==> config.mk <==
export PLATFORM = ihp-sg13g2
export DESIGN_NAME = stream_loader
export DESIGN_NICKNAME = d
export VERILOG_FILES = /design/src/rtl/loader_pkg.sv /design/src/rtl/onehot_to_idx.sv /design/src/rtl/stream_loader.sv
export SDC_FILE = /design/constraint.sdc
export NUM_CORES = 1
export LEC_CHECK = 0
export ABC_AREA = 1
export BUFFER_PORTS_ARGS = -buffer_cell sg13g2_buf_1
export CAP_MARGIN = 30
export CORE_UTILIZATION = 54
export CTS_BUF_LIST = sg13g2_buf_4 sg13g2_buf_8
export DETAILED_ROUTE_END_ITERATION = 8
export PLACE_DENSITY = 0.84
export SLEW_MARGIN = 20
export SYNTH_ARGS = -nofsm -noshare
export SYNTH_HDL_FRONTEND = slang
export SYNTH_SLANG_ARGS = --single-unit
==> constraint.sdc <==
create_clock -name clk -period 1.8 [get_ports clk]
set_input_delay 0.36 -clock clk [delete_from_list [all_inputs] [get_ports clk]]
set_output_delay 0.36 -clock clk [all_outputs]
set_load 0.01 [all_outputs]
==> src/rtl/loader_pkg.sv <==
// Shared sizing, helper functions and FSM state encoding for the stream loader.
// Pure declarations: no latency, no flow control.
package loader_pkg;

    localparam int N = 3;
    localparam int M = 2;

    function automatic int stream_len(input int n, input int m);
        return n + n * m + m;
    endfunction

    // Cycles the classifier needs after the last word before maxpo is stable.
    function automatic int lat_wait(input int n, input int m);
        return 2 * n * m + 2 * m + 1;
    endfunction

    function automatic int cls_width(input int m);
        return (m > 1) ? $clog2(m) : 1;
    endfunction

    localparam int L        = stream_len(N, M);
    localparam int LAT_WAIT = lat_wait(N, M);
    localparam int CLS_W    = cls_width(M);

    typedef enum logic [2:0] {
        IDLE,
        PRE1,
        PRE2,
        STREAM,
        COMPUTE,
        CAPTURE
    } state_t;

endpackage

==> src/rtl/onehot_to_idx.sv <==
// One-hot vector to binary index (lowest set bit wins) plus "not exactly one bit" flag.
// Combinational, zero latency; no flow control.
module onehot_to_idx
    import loader_pkg::*;
#(
    parameter int M     = 2,
    parameter int CLS_W = 1
) (
    input  logic [M-1:0]     i_onehot,
    output logic [CLS_W-1:0] o_idx,
    output logic             o_err
);

    int w_cnt;

    always_comb begin
        o_idx = '0;
        w_cnt = 0;
        // Scan from the top so the lowest set bit is the last assignment.
        for (int i = M - 1; i >= 0; i--) begin
            if (i_onehot[i]) begin
                o_idx = CLS_W'(i);
            end
        end
        for (int i = 0; i < M; i++) begin
            w_cnt = w_cnt + int'(i_onehot[i]);
        end
        o_err = (w_cnt != 1);
    end

endmodule

==> src/rtl/stream_loader.sv <==
// Streams N features, N*M weights and M biases from memory into the classifier, then captures its one-hot result.
// done arrives 2 + L + LAT_WAIT cycles after start is accepted; start is ignored while busy, there is no backpressure.
module stream_loader
    import loader_pkg::*;
#(
    parameter int N  = 3,
    parameter int M  = 2,
    parameter int AW = 16,
    localparam int CLS_W = cls_width(M)
) (
    input  logic             clk,
    input  logic             reset_n,
    input  logic             start,
    input  logic [AW-1:0]    base_addr,
    output logic             mem_en,
    output logic [AW-1:0]    mem_addr,
    input  logic [31:0]      mem_rdata,
    output logic             cls_reset,
    output logic [31:0]      data_out,
    input  logic [M-1:0]     maxpo,
    output logic [CLS_W-1:0] class_idx,
    output logic             result_valid,
    output logic             onehot_err,
    output logic             busy,
    output logic             done
);

    localparam int SLEN = stream_len(N, M);
    localparam int WLEN = lat_wait(N, M);
    localparam int CW   = $clog2(SLEN + 1);
    localparam int WCW  = $clog2(WLEN + 1);

    state_t           r_state;
    logic             r_mem_en;
    logic [AW-1:0]    r_addr;
    logic [CW-1:0]    r_iss;
    logic [CW-1:0]    r_word;
    logic [WCW-1:0]   r_wait;
    logic             r_cls_reset;
    logic [31:0]      r_data;
    logic [CLS_W-1:0] r_idx;
    logic             r_valid;
    logic             r_err;
    logic             r_busy;
    logic             r_done;

    logic [CLS_W-1:0] w_idx;
    logic             w_err;

    onehot_to_idx #(
        .M     (M),
        .CLS_W (CLS_W)
    ) u_onehot_to_idx (
        .i_onehot (maxpo),
        .o_idx    (w_idx),
        .o_err    (w_err)
    );

    always_ff @(posedge clk) begin
        if (!reset_n) begin
            r_state     <= IDLE;
            r_mem_en    <= 1'b0;
            r_addr      <= '0;
            r_iss       <= '0;
            r_word      <= '0;
            r_wait      <= '0;
            r_cls_reset <= 1'b1;
            r_data      <= '0;
            r_idx       <= '0;
            r_valid     <= 1'b0;
            r_err       <= 1'b0;
            r_busy      <= 1'b0;
            r_done      <= 1'b0;
        end else begin
            r_done <= 1'b0;

            // Address issue runs one word ahead of the data path and stops after the last word.
            if (r_mem_en) begin
                if (r_iss < CW'(SLEN)) begin
                    r_addr <= r_addr + AW'(1);
                    r_iss  <= r_iss + CW'(1);
                end else begin
                    r_mem_en <= 1'b0;
                end
            end

            case (r_state)
                IDLE: begin
                    if (start) begin
                        r_state  <= PRE1;
                        r_busy   <= 1'b1;
                        r_valid  <= 1'b0;
                        r_mem_en <= 1'b1;
                        r_addr   <= base_addr;
                        r_iss    <= CW'(1);
                        r_word   <= '0;
                        r_wait   <= '0;
                    end
                end
                PRE1: begin
                    r_state <= PRE2;
                end
                PRE2: begin
                    r_data      <= mem_rdata;
                    r_cls_reset <= 1'b0;
                    r_state     <= STREAM;
                end
                STREAM: begin
                    if (r_word == CW'(SLEN - 1)) begin
                        r_data  <= '0;
                        r_wait  <= '0;
                        r_state <= COMPUTE;
                    end else begin
                        r_data <= mem_rdata;
                        r_word <= r_word + CW'(1);
                    end
                end
                COMPUTE: begin
                    if (r_wait == WCW'(WLEN - 1)) begin
                        r_idx   <= w_idx;
                        r_err   <= w_err;
                        r_valid <= 1'b1;
                        r_done  <= 1'b1;
                        r_state <= CAPTURE;
                    end else begin
                        r_wait <= r_wait + WCW'(1);
                    end
                end
                CAPTURE: begin
                    r_cls_reset <= 1'b1;
                    r_busy      <= 1'b0;
                    r_iss       <= '0;
                    r_word      <= '0;
                    r_wait      <= '0;
                    r_state     <= IDLE;
                end
                default: begin
                    r_state <= IDLE;
                end
            endcase
        end
    end

    assign mem_en       = r_mem_en;
    assign mem_addr     = r_addr;
    assign cls_reset    = r_cls_reset;
    assign data_out     = r_data;
    assign class_idx    = r_idx;
    assign result_valid = r_valid;
    assign onehot_err   = r_err;
    assign busy         = r_busy;
    assign done         = r_done;

endmodule

* Word-level counts from Yosys, hierarchy flattened
Index checks and enable logic that the tools add are counted.
** Storage, ports and cells
- Logic and storage cells :: 80
- Output and inout port bits :: 55
- Flip-flop bits (word level) :: 71
** Operators by class
- Reductions and logical operators :: 14
- Add/sub/neg operators :: 5
- Multiplexer cells :: 34
- Eq/ne operators :: 13
- $lt $le $gt $ge :: 1
** Operators with widths (count)
- 16-bit 2-to-1 mux :: 4
- 32-bit case mux with 2 select lines :: 1
- 32-bit 2-to-1 mux :: 1
- 32-bit by 2-bit != test with 1-bit output, second input constant :: 1
- 4-bit 2-to-1 mux :: 5
- 5-bit case mux with 4 select lines :: 1
- 16-bit by 1-bit adder with 16-bit output, second input constant :: 1
- 5-bit 2-to-1 mux :: 3
- 3-bit case mux with 5 select lines :: 1
- 4-bit case mux with 3 select lines :: 1
- 1-bit 2-to-1 mux :: 10
- 2-bit != test, second input constant :: 5
- 3-bit 2-to-1 mux :: 3
- 3-bit AND reduction :: 3
- 4-bit by 1-bit adder with 4-bit output, second input constant :: 2
- 4-bit case mux with 2 select lines :: 1
- 2-bit nonzero test :: 4
- 3-bit by 2-bit == test with 1-bit output, second input constant :: 2
- 3-bit == test, second input constant :: 2
- 1-bit case mux with 2 select lines :: 3
- 2-bit AND reduction :: 3
- 5-bit by 1-bit adder with 5-bit output, second input constant :: 1
- 5-bit == test, second input constant :: 1
- 4-bit == test, second input constant :: 1
- 7 further kinds :: 7

* Depth between registers and ports, before layout
Gate-level depths: netlist of the first run.
- Depth after elaboration :: 5
- Mapped depth :: 14
- Gate-level depth less buffers :: 14

* Hierarchy
A second synthesis of the first run with hierarchy kept.
** Second synthesis, totals
- Cells, all modules :: 404
- Area, all modules :: 6294.8 µm²
** By module, submodules not included
- stream_loader :: area an instance 6267.5 µm², cells an instance 402, instances 1
- onehot_to_idx :: area an instance 27.2 µm², cells an instance 2, instances 1

* Worst setup path after synthesis of the first run
No wires, ideal clock.
- Path kind :: reg-to-reg
- From :: register r_mem_en, in the netlist mem_en
- To :: register r_addr[15], in the netlist mem_addr[15]
- Stages on the path, launching flop included :: 11
- Library setup time :: 0.118 ns
- Data arrival time :: 1.307 ns
- Setup slack :: 0.374 ns
- Buffers on the path :: 0
- Path through :: dfrbpq_1 > nand3_1 > nand2_2 > nand4_1 > nor3_2 > nand4_1 > nor3_2 > nand2_1 > nand2_1 > nor2b_2 > nor2b_2
** Between the ends
- Word-level cells in the longest chain between the ends :: 3
** RTL lines
- start, declared :: line stream_loader.sv:34 : logic r_mem_en;
- start signal, assigned :: line stream_loader.sv:62 : r_mem_en <= 1'b0;
- start signal, assigned :: line stream_loader.sv:83 : r_mem_en <= 1'b0;
- start signal, assigned :: line stream_loader.sv:93 : r_mem_en <= 1'b1;
- 16-bit 2-to-1 mux * :: line stream_loader.sv:78 : if (r_mem_en) begin
- 16-bit 2-to-1 mux :: line stream_loader.sv:89 : if (start) begin
- 16-bit 2-to-1 mux * :: line stream_loader.sv:87 : case (r_state)
- end signal, assigned :: line stream_loader.sv:80 : r_addr <= r_addr + AW'(1);
- end signal, assigned :: line stream_loader.sv:94 : r_addr <= base_addr;
- end, declared :: line stream_loader.sv:35 : logic [AW-1:0] r_addr;
Every way passes the cells marked *; elsewhere a longest branch is shown, timed or not.
A chain may end at the register's enable or synchronous reset.

* Worst setup path after layout of the first run
- From :: register r_iss[0]
- To :: register r_addr[15], in the netlist mem_addr[15]
** Between the ends
- Word-level cells in the longest chain between the ends :: 5
** RTL lines
- start, declared :: line stream_loader.sv:36 : logic [CW-1:0] r_iss;
- start signal, assigned :: line stream_loader.sv:81 : r_iss <= r_iss + CW'(1);
- 4-bit < comparator * :: line stream_loader.sv:79 : if (r_iss < CW'(SLEN)) begin
- 16-bit 2-to-1 mux * :: line stream_loader.sv:79
- 16-bit 2-to-1 mux * :: line stream_loader.sv:78
- 16-bit 2-to-1 mux :: line stream_loader.sv:89
- 16-bit 2-to-1 mux * :: line stream_loader.sv:87
Marks and branches as above.

==> impl_metrics.env, run 1 <==
export IMPL_ys_seq_area_share_pct=56.9
export IMPL_root_buffer="buf_4"
export IMPL_fin_hold_ws_ns=0.201
export IMPL_p_leak_nw=220
export IMPL_dieArea_mm2=0.0200
export IMPL_fin_crit_ns=1.58
export IMPL_min_path_cells=3
export IMPL_setup_violations=0
export IMPL_cts_tree="built"
export IMPL_final_max_slew_viol_count=0
export IMPL_required_ns=2.02
export IMPL_synth_cell_types=24
export IMPL_nNetsFinal=649
export IMPL_multi_input_area_mm2=0.00221
export IMPL_final_area_mm2=0.00789
export IMPL_first_pass_iters=4
export IMPL_drt_initial_drc_count=251
export IMPL_grt_pass1_vias=3206
export IMPL_avgViaCountPerCell=5.36
export IMPL_cts_made_buffers=17
export IMPL_area_growth_pct=29.0
export IMPL_yosysWarnings=1
export IMPL_setup_tns_final_ns=0
export IMPL_post_drt_wl_per_cell_um=20.3
export IMPL_yosysTopAreaCellShare_pct=56.9
export IMPL_critPathArrivalTime_ns=1.80
export IMPL_coreArea_mm2=0.0108
export IMPL_avgSynthCellArea_um2=15.5
export IMPL_dp_hpwl_mm=10.1
export IMPL_antenna_found_initial=0
export IMPL_fill_cells=522
export IMPL_ios=108
export IMPL_row_count=27
export IMPL_switching_share_pct=25.8
export IMPL_fin_skew_ns=0.00670
export IMPL_end_kind="register"
export IMPL_finalCritPeriodShare_pct=87.8
export IMPL_initial_core_util_pct=56.5
export IMPL_critPathMaxFanout=5
export IMPL_fmax_mhz=633
export IMPL_grt_pass1_wl_mm=19.2
export IMPL_diodes=0
export IMPL_ant_nets=0
export IMPL_drive_gt1_share_pct=4.15
export IMPL_violations="fanout limit"
export IMPL_min_path_type="in2reg"
export IMPL_synthesis_area_mm2=0.00611
export IMPL_rr_startpoint="r_iss[0]$_SDFF_PN0_"
export IMPL_max_cap_viol_count=0
export IMPL_drv_fanout=1
export IMPL_die_w_um=141
export IMPL_r2r_slack_ns=0.22
export IMPL_ys_seq_elements=71
export IMPL_ctsHoldBuffers=0
export IMPL_synthCells=394
export IMPL_grt_max_degree=17
export IMPL_critPathKind="reg2reg"
export IMPL_drc=0
export IMPL_clock_path_buffers=2
export IMPL_p_comb_share_pct=22.6
export IMPL_p_sw_w=0.00135
export IMPL_cts_setup_buffers=0
export IMPL_power_density_mw_per_mm2=665
export IMPL_worstSkewPairLatency_ns=0.33
export IMPL_detailroute_via_count=3230
export IMPL_rsz0062_at_grt="no"
export IMPL_regArea_mm2=0.00348
export IMPL_hold_start="base_addr[10]"
export IMPL_critPathLaunchType="register"
export IMPL_startpoint="r_iss[0]$_SDFF_PN0_"
export IMPL_ir_drop_mv=7.15
export IMPL_synth_area_leaders="dfrbpq_1, o21ai_1, nor2_1, nor3_1, inv_1"
export IMPL_r2r_end="mem_addr[15]$_SDFF_PN0_"
export IMPL_run_status="finished, violations left"
export IMPL_endpoint="mem_addr[15]$_SDFF_PN0_"
export IMPL_maxSlewHeadroom_pct=88.5
export IMPL_reg2reg_depth=11
export IMPL_post_cts_resized=0
export IMPL_cts_max_level=4
export IMPL_place_congestion=0.573
export IMPL_grt_overflow=0
export IMPL_utilization_pct=72.8
export IMPL_finalWirelength_mm=12.3
export IMPL_clkTransAtPathRegs_ns=0.03
export IMPL_clock_sinks=71
export IMPL_hold_viol_final=0
export IMPL_tap_cells=0
export IMPL_grt_util_all_layers_pct=8.54
export IMPL_tightest_slew_ns=0.288
export IMPL_clockPowerShare_pct=21.0
export IMPL_dieHeight_um=141
export IMPL_p_total_w=0.00525
export IMPL_seq_power_share_pct=56.4
export IMPL_placed_area_mm2=0.00744
export IMPL_numPortBuffers=107
export IMPL_synth_top_area_cell="dfrbpq_1"
export IMPL_intPower_w=0.00389
[stage by stage]
| stage | worst slack, ns | cells |
|---|---|---|
| finish | 0.220 | 603 |
| global route | 0.0444 | 603 |
| CTS | 0.196 | 603 |
| detailed placement | 0.228 | 577 |
| global placement | 0.343 | 577 |
| floorplan | 0.374 | 464 |
[critical path: stages, from the launching register on]
cell	delay, ns
dfrbpq_1	0.20
nand2_2	0.05
nand3_1	0.11
nand2_2	0.06
nand4_1	0.16
nor3_2	0.15
nand4_1	0.27
nor3_2	0.20
nand3_1	0.13
nand2_1	0.07
nor2b_2	0.04
nor2b_2	0.04
[worst min-delay path by stage]
| stage | end | slack (ns) |
|---|---|---|
| final | mem_addr[10]$_SDFF_PN0_ | 0.20 |
| after global routing | mem_addr[9]$_SDFF_PN0_ | 0.18 |
| after CTS | mem_addr[10]$_SDFF_PN0_ | 0.19 |
| after detailed placement | r_word[3]$_SDFFE_PN0P_ | 0.30 |
| after global placement | r_word[1]$_SDFFE_PN0P_ | 0.29 |
| after floorplan | r_word[1]$_SDFFE_PN0P_ | 0.28 |
[cells in the final DEF (no fill, tap or decap), types with 2 or more instances in the layout]
master    synthesis  layout
nor3_2            2       2
nand3_1          18      18
dfrbpq_1         71      71
a21o_1            2       2
buf_8             0      16
nand2_1          22      22
buf_1            17     129
nand2_2           3       3
inv_1            54      63
tiehi             1      71
a21oi_1          18      18
xnor2_1           2       2
and3_1            3       3
nor3_1           43      43
o21ai_1          56      56
nor2b_2           2       2
nand4_1           3       3
nand2b_1          9       9
xor2_1            2       2
nor2b_1           3       3
nor2_1           59      59
[Yosys cell counts]
cell      count
nor3_2        2
nor2b_2       2
xor2_1        2
nor2b_1       3
xnor2_1       2
inv_1        54
and2_1        1
tiehi         1
o21ai_1      56
a221oi_1      1
and3_1        3
nand2b_1      9
nor2_1       59
buf_1        17
nand4_1       3
a21o_1        2
a22oi_1       1
nand2_2       3
nand3_1      18
nor4_1        1
a21oi_1      18
nand2_1      22
dfrbpq_1     71
nor3_1       43
[kinds of logic after synthesis]
logic type	after synthesis	synth area share (%)
simple gates	169	23.4
compound gates	78	11.8
flops	71	56.9
buf+inv	71	6.82
xor+xnor	4	0.950
other cells	1	0.119
[power by group through the flow]
stage               logic [W]  clock network [W]  registers (W)
floorplan            0.000666                  0        0.00301
global placement      0.00114                  0        0.00296
detailed placement    0.00117                  0        0.00299
CTS                   0.00118            0.00112        0.00297
global route          0.00133            0.00120        0.00300
finish                0.00119            0.00110        0.00296
[sequential cells by signal, indices dropped and copies added (netlist names)]
name / count
cls_reset: 1
onehot_err: 1
mem_addr: 16
busy: 1
r_word: 4
class_idx: 1
data_out: 32
mem_en: 1
r_wait: 5
r_iss: 4
result_valid: 1
done: 1
r_state: 3
[per-layer routing]
metal	wire length [um]	share of wire [%]	global-route usage (%)
Metal2	6190	50	21.5
Metal3	5530	45	13.4
Metal4	538	4.4	0.139
Metal5	9	0.073	0
[layout make-up]
cell class / instances / area share, %
flip-flops and latches: 71 / 44.1
multi-input cells: 251 / 28.0
repair buffers: 130 / 12.0
tie cells: 71 / 6.53
clock buffers: 17 / 4.97
inverters: 54 / 3.73
clock inverters: 9 / 0.621
(Power assumes the default switching activity.)
==> inputs of run 2 (changes only) <==
--- a/config.mk
+++ b/config.mk
@@ -8,10 +8,10 @@
 export ABC_AREA = 1
 export BUFFER_PORTS_ARGS = -buffer_cell sg13g2_buf_1
 export CAP_MARGIN = 30
-export CORE_UTILIZATION = 54
+export CORE_UTILIZATION = 45
 export CTS_BUF_LIST = sg13g2_buf_4 sg13g2_buf_8
 export DETAILED_ROUTE_END_ITERATION = 8
-export PLACE_DENSITY = 0.84
+export PLACE_DENSITY = 0.72
 export SLEW_MARGIN = 20
 export SYNTH_ARGS = -nofsm -noshare
 export SYNTH_HDL_FRONTEND = slang
==> impl_metrics.env, run 2 (synthesis gave the netlist of run 1 again) <==
export IMPL_rsz0062_at_grt="no"
export IMPL_setup_tns_final_ns=0
export IMPL_run_status="finished, violations left"
export IMPL_finalCritPeriodShare_pct=89.6
export IMPL_largest_reg_flops=32
export IMPL_coreArea_mm2=0.0132
export IMPL_max_cap_viol_count=0
export IMPL_dp_hpwl_mm=9.65
export IMPL_root_buffer="buf_4"
export IMPL_p_total_w=0.00525
export IMPL_numPortBuffers=107
export IMPL_post_drt_wl_per_cell_um=19.8
export IMPL_finalWirelength_mm=12.0
export IMPL_diodes=0
export IMPL_grt_pass1_vias=3171
export IMPL_grtUsagemetal3_pct=12.4
export IMPL_cts_made_buffers=17
export IMPL_grt_use_metal4_pct=0
export IMPL_detailroute_via_count=3080
export IMPL_tap_cells=0
export IMPL_final_common_cell="buf_1"
export IMPL_fin_crit_ns=1.61
export IMPL_cts_max_level=4
export IMPL_grt_util_all_layers_pct=7.27
export IMPL_violations="fanout limit"
export IMPL_critPathArrivalTime_ns=1.83
export IMPL_drc=0
export IMPL_hold_start="base_addr[5]"
export IMPL_grt_busiest_layer="Metal2"
export IMPL_p_leak_nw=359
export IMPL_cts_tree="built"
export IMPL_place_congestion=0.566
export IMPL_final_max_slew_viol_count=0
export IMPL_drt_initial_drc_count=178
export IMPL_critPathMaxFanout=4
export IMPL_ant_nets=0
export IMPL_grt_pass1_wl_mm=19.0
export IMPL_row_count=30
export IMPL_clock_sinks=71
export IMPL_r2r_end="mem_addr[15]$_SDFF_PN0_"
export IMPL_power_density_mw_per_mm2=664
export IMPL_dieArea_mm2=0.0230
export IMPL_first_pass_iters=4
export IMPL_setup_violations=0
export IMPL_hold_viol_final=0
export IMPL_drive_gt1_share_pct=4.13
export IMPL_min_to="mem_addr[5]$_SDFF_PN0_"
export IMPL_layout_common_cells="buf_1, dfrbpq_1, tiehi, inv_1, nor2_1"
export IMPL_utilization_pct=60.0
export IMPL_ios=108
export IMPL_fin_cells=605
export IMPL_critPathKind="reg2reg"
export IMPL_cpMaxStageDelayCell="nand4_1"
export IMPL_fin_skew_ns=0.00435
export IMPL_avgViaCountPerCell=5.09
export IMPL_dieHeight_um=152
export IMPL_clkTransAtPathRegs_ns=0.03
export IMPL_r2r_slack_ns=0.19
export IMPL_grt_max_degree=17
export IMPL_place_inst=576
export IMPL_wl_metal4_um=188
export IMPL_die_w_um=152
export IMPL_antenna_found_initial=0
export IMPL_area_growth_pct=29.2
export IMPL_wirelength_metal2_mm=6.05
export IMPL_required_ns=2.02
export IMPL_ctsHoldBuffers=0
export IMPL_cp_cell_sequence="nand2_2, nand3_1, nand2_2, nand4_1, buf_2, nor3_2, nand4_1, nor3_2, nand2_1, nand2_1, nor2b_2, nor2b_2"
export IMPL_reg2reg_depth=12
export IMPL_critPathLaunchType="register"
export IMPL_grt_overflow=0
export IMPL_tightest_slew_ns=0.275
export IMPL_critPathMaxStageDelay_ns=0.24
export IMPL_setup_ws_ns=0.186
export IMPL_min_path_cells=3
export IMPL_drv_fanout=1
export IMPL_min_path_type="in2reg"
export IMPL_initial_core_util_pct=46.4
export IMPL_rr_startpoint="r_iss[3]$_SDFF_PN0_"
export IMPL_nNetsFinal=651
export IMPL_worstSkewPairLatency_ns=0.33
export IMPL_dp_slack_ns=0.175
export IMPL_dr_wl_metal3_mm=5.73
export IMPL_fmax_mhz=620
export IMPL_maxSlewHeadroom_pct=89.0
export IMPL_grtUsagemetal2_pct=17.3
export IMPL_clock_path_buffers=2
export IMPL_ir_drop_mv=9.86
export IMPL_end_kind="register"
-- run 2: cell type report --
| type | count | area [um2] |
|---|---|---|
| multi-input combinational | 251 | 2210 |
| clock inverter | 9 | 49.0 |
| clock buffer | 17 | 392 |
| sequential | 71 | 3480 |
| fill | 731 | 5270 |
| timing repair buffer | 132 | 960 |
| tie | 71 | 515 |
| inverter | 54 | 294 |
-- run 2: power breakdown --
part | internal (W) | switching (W)
combinational | 0.000446 | 0.000737
clock | 0.000684 | 0.000426
sequential | 0.00276 | 0.000190
total | 0.00389 | 0.00135
-- run 2: how the worst max path moves through the flow --
stage	from	endpoint	slack (ns)	depth (start not counted)
2_1_floorplan	mem_en$_SDFF_PN0_	mem_addr[15]$_SDFF_PN0_	0.37	10
3_3_place_gp	r_iss[3]$_SDFF_PN0_	mem_addr[15]$_SDFF_PN0_	0.27	11
3_5_place_dp	r_iss[3]$_SDFF_PN0_	mem_addr[15]$_SDFF_PN0_	0.17	11
4_1_cts	r_iss[2]$_SDFF_PN0_	mem_addr[15]$_SDFF_PN0_	0.11	11
5_1_grt	r_iss[3]$_SDFF_PN0_	mem_addr[15]$_SDFF_PN0_	0.03	12
6_report	r_iss[3]$_SDFF_PN0_	mem_addr[15]$_SDFF_PN0_	0.19	12
-- run 2: through the flow --
step,hold slack [ns],instance area (um2)
after floorplan,0.279,6620
after global placement,0.290,7440
after detailed placement,0.300,7440
after CTS,0.186,7880
after global routing,0.171,7900
final,0.204,7900
-- run 2: timing repair --
item                                    CTS  global route
gates resized for setup                   0             0
endpoints found under the setup margin    0             3
setup buffers                             0             3
-- run 2: metal layers --
metal / share of wire [%] / vias to the layer above
Metal3: 48 / 44
Metal1: - / 1694
Metal5: 0 / -
Metal2: 51 / 1342
Metal4: 1.6 / 0
-- run 2: worst max-delay path: cells and delay by family (launching register included) --
kind | cells | cell delay, ns
flops | 1 | 0.19
buf+inv | 1 | 0.13
simple gates | 11 | 1.19
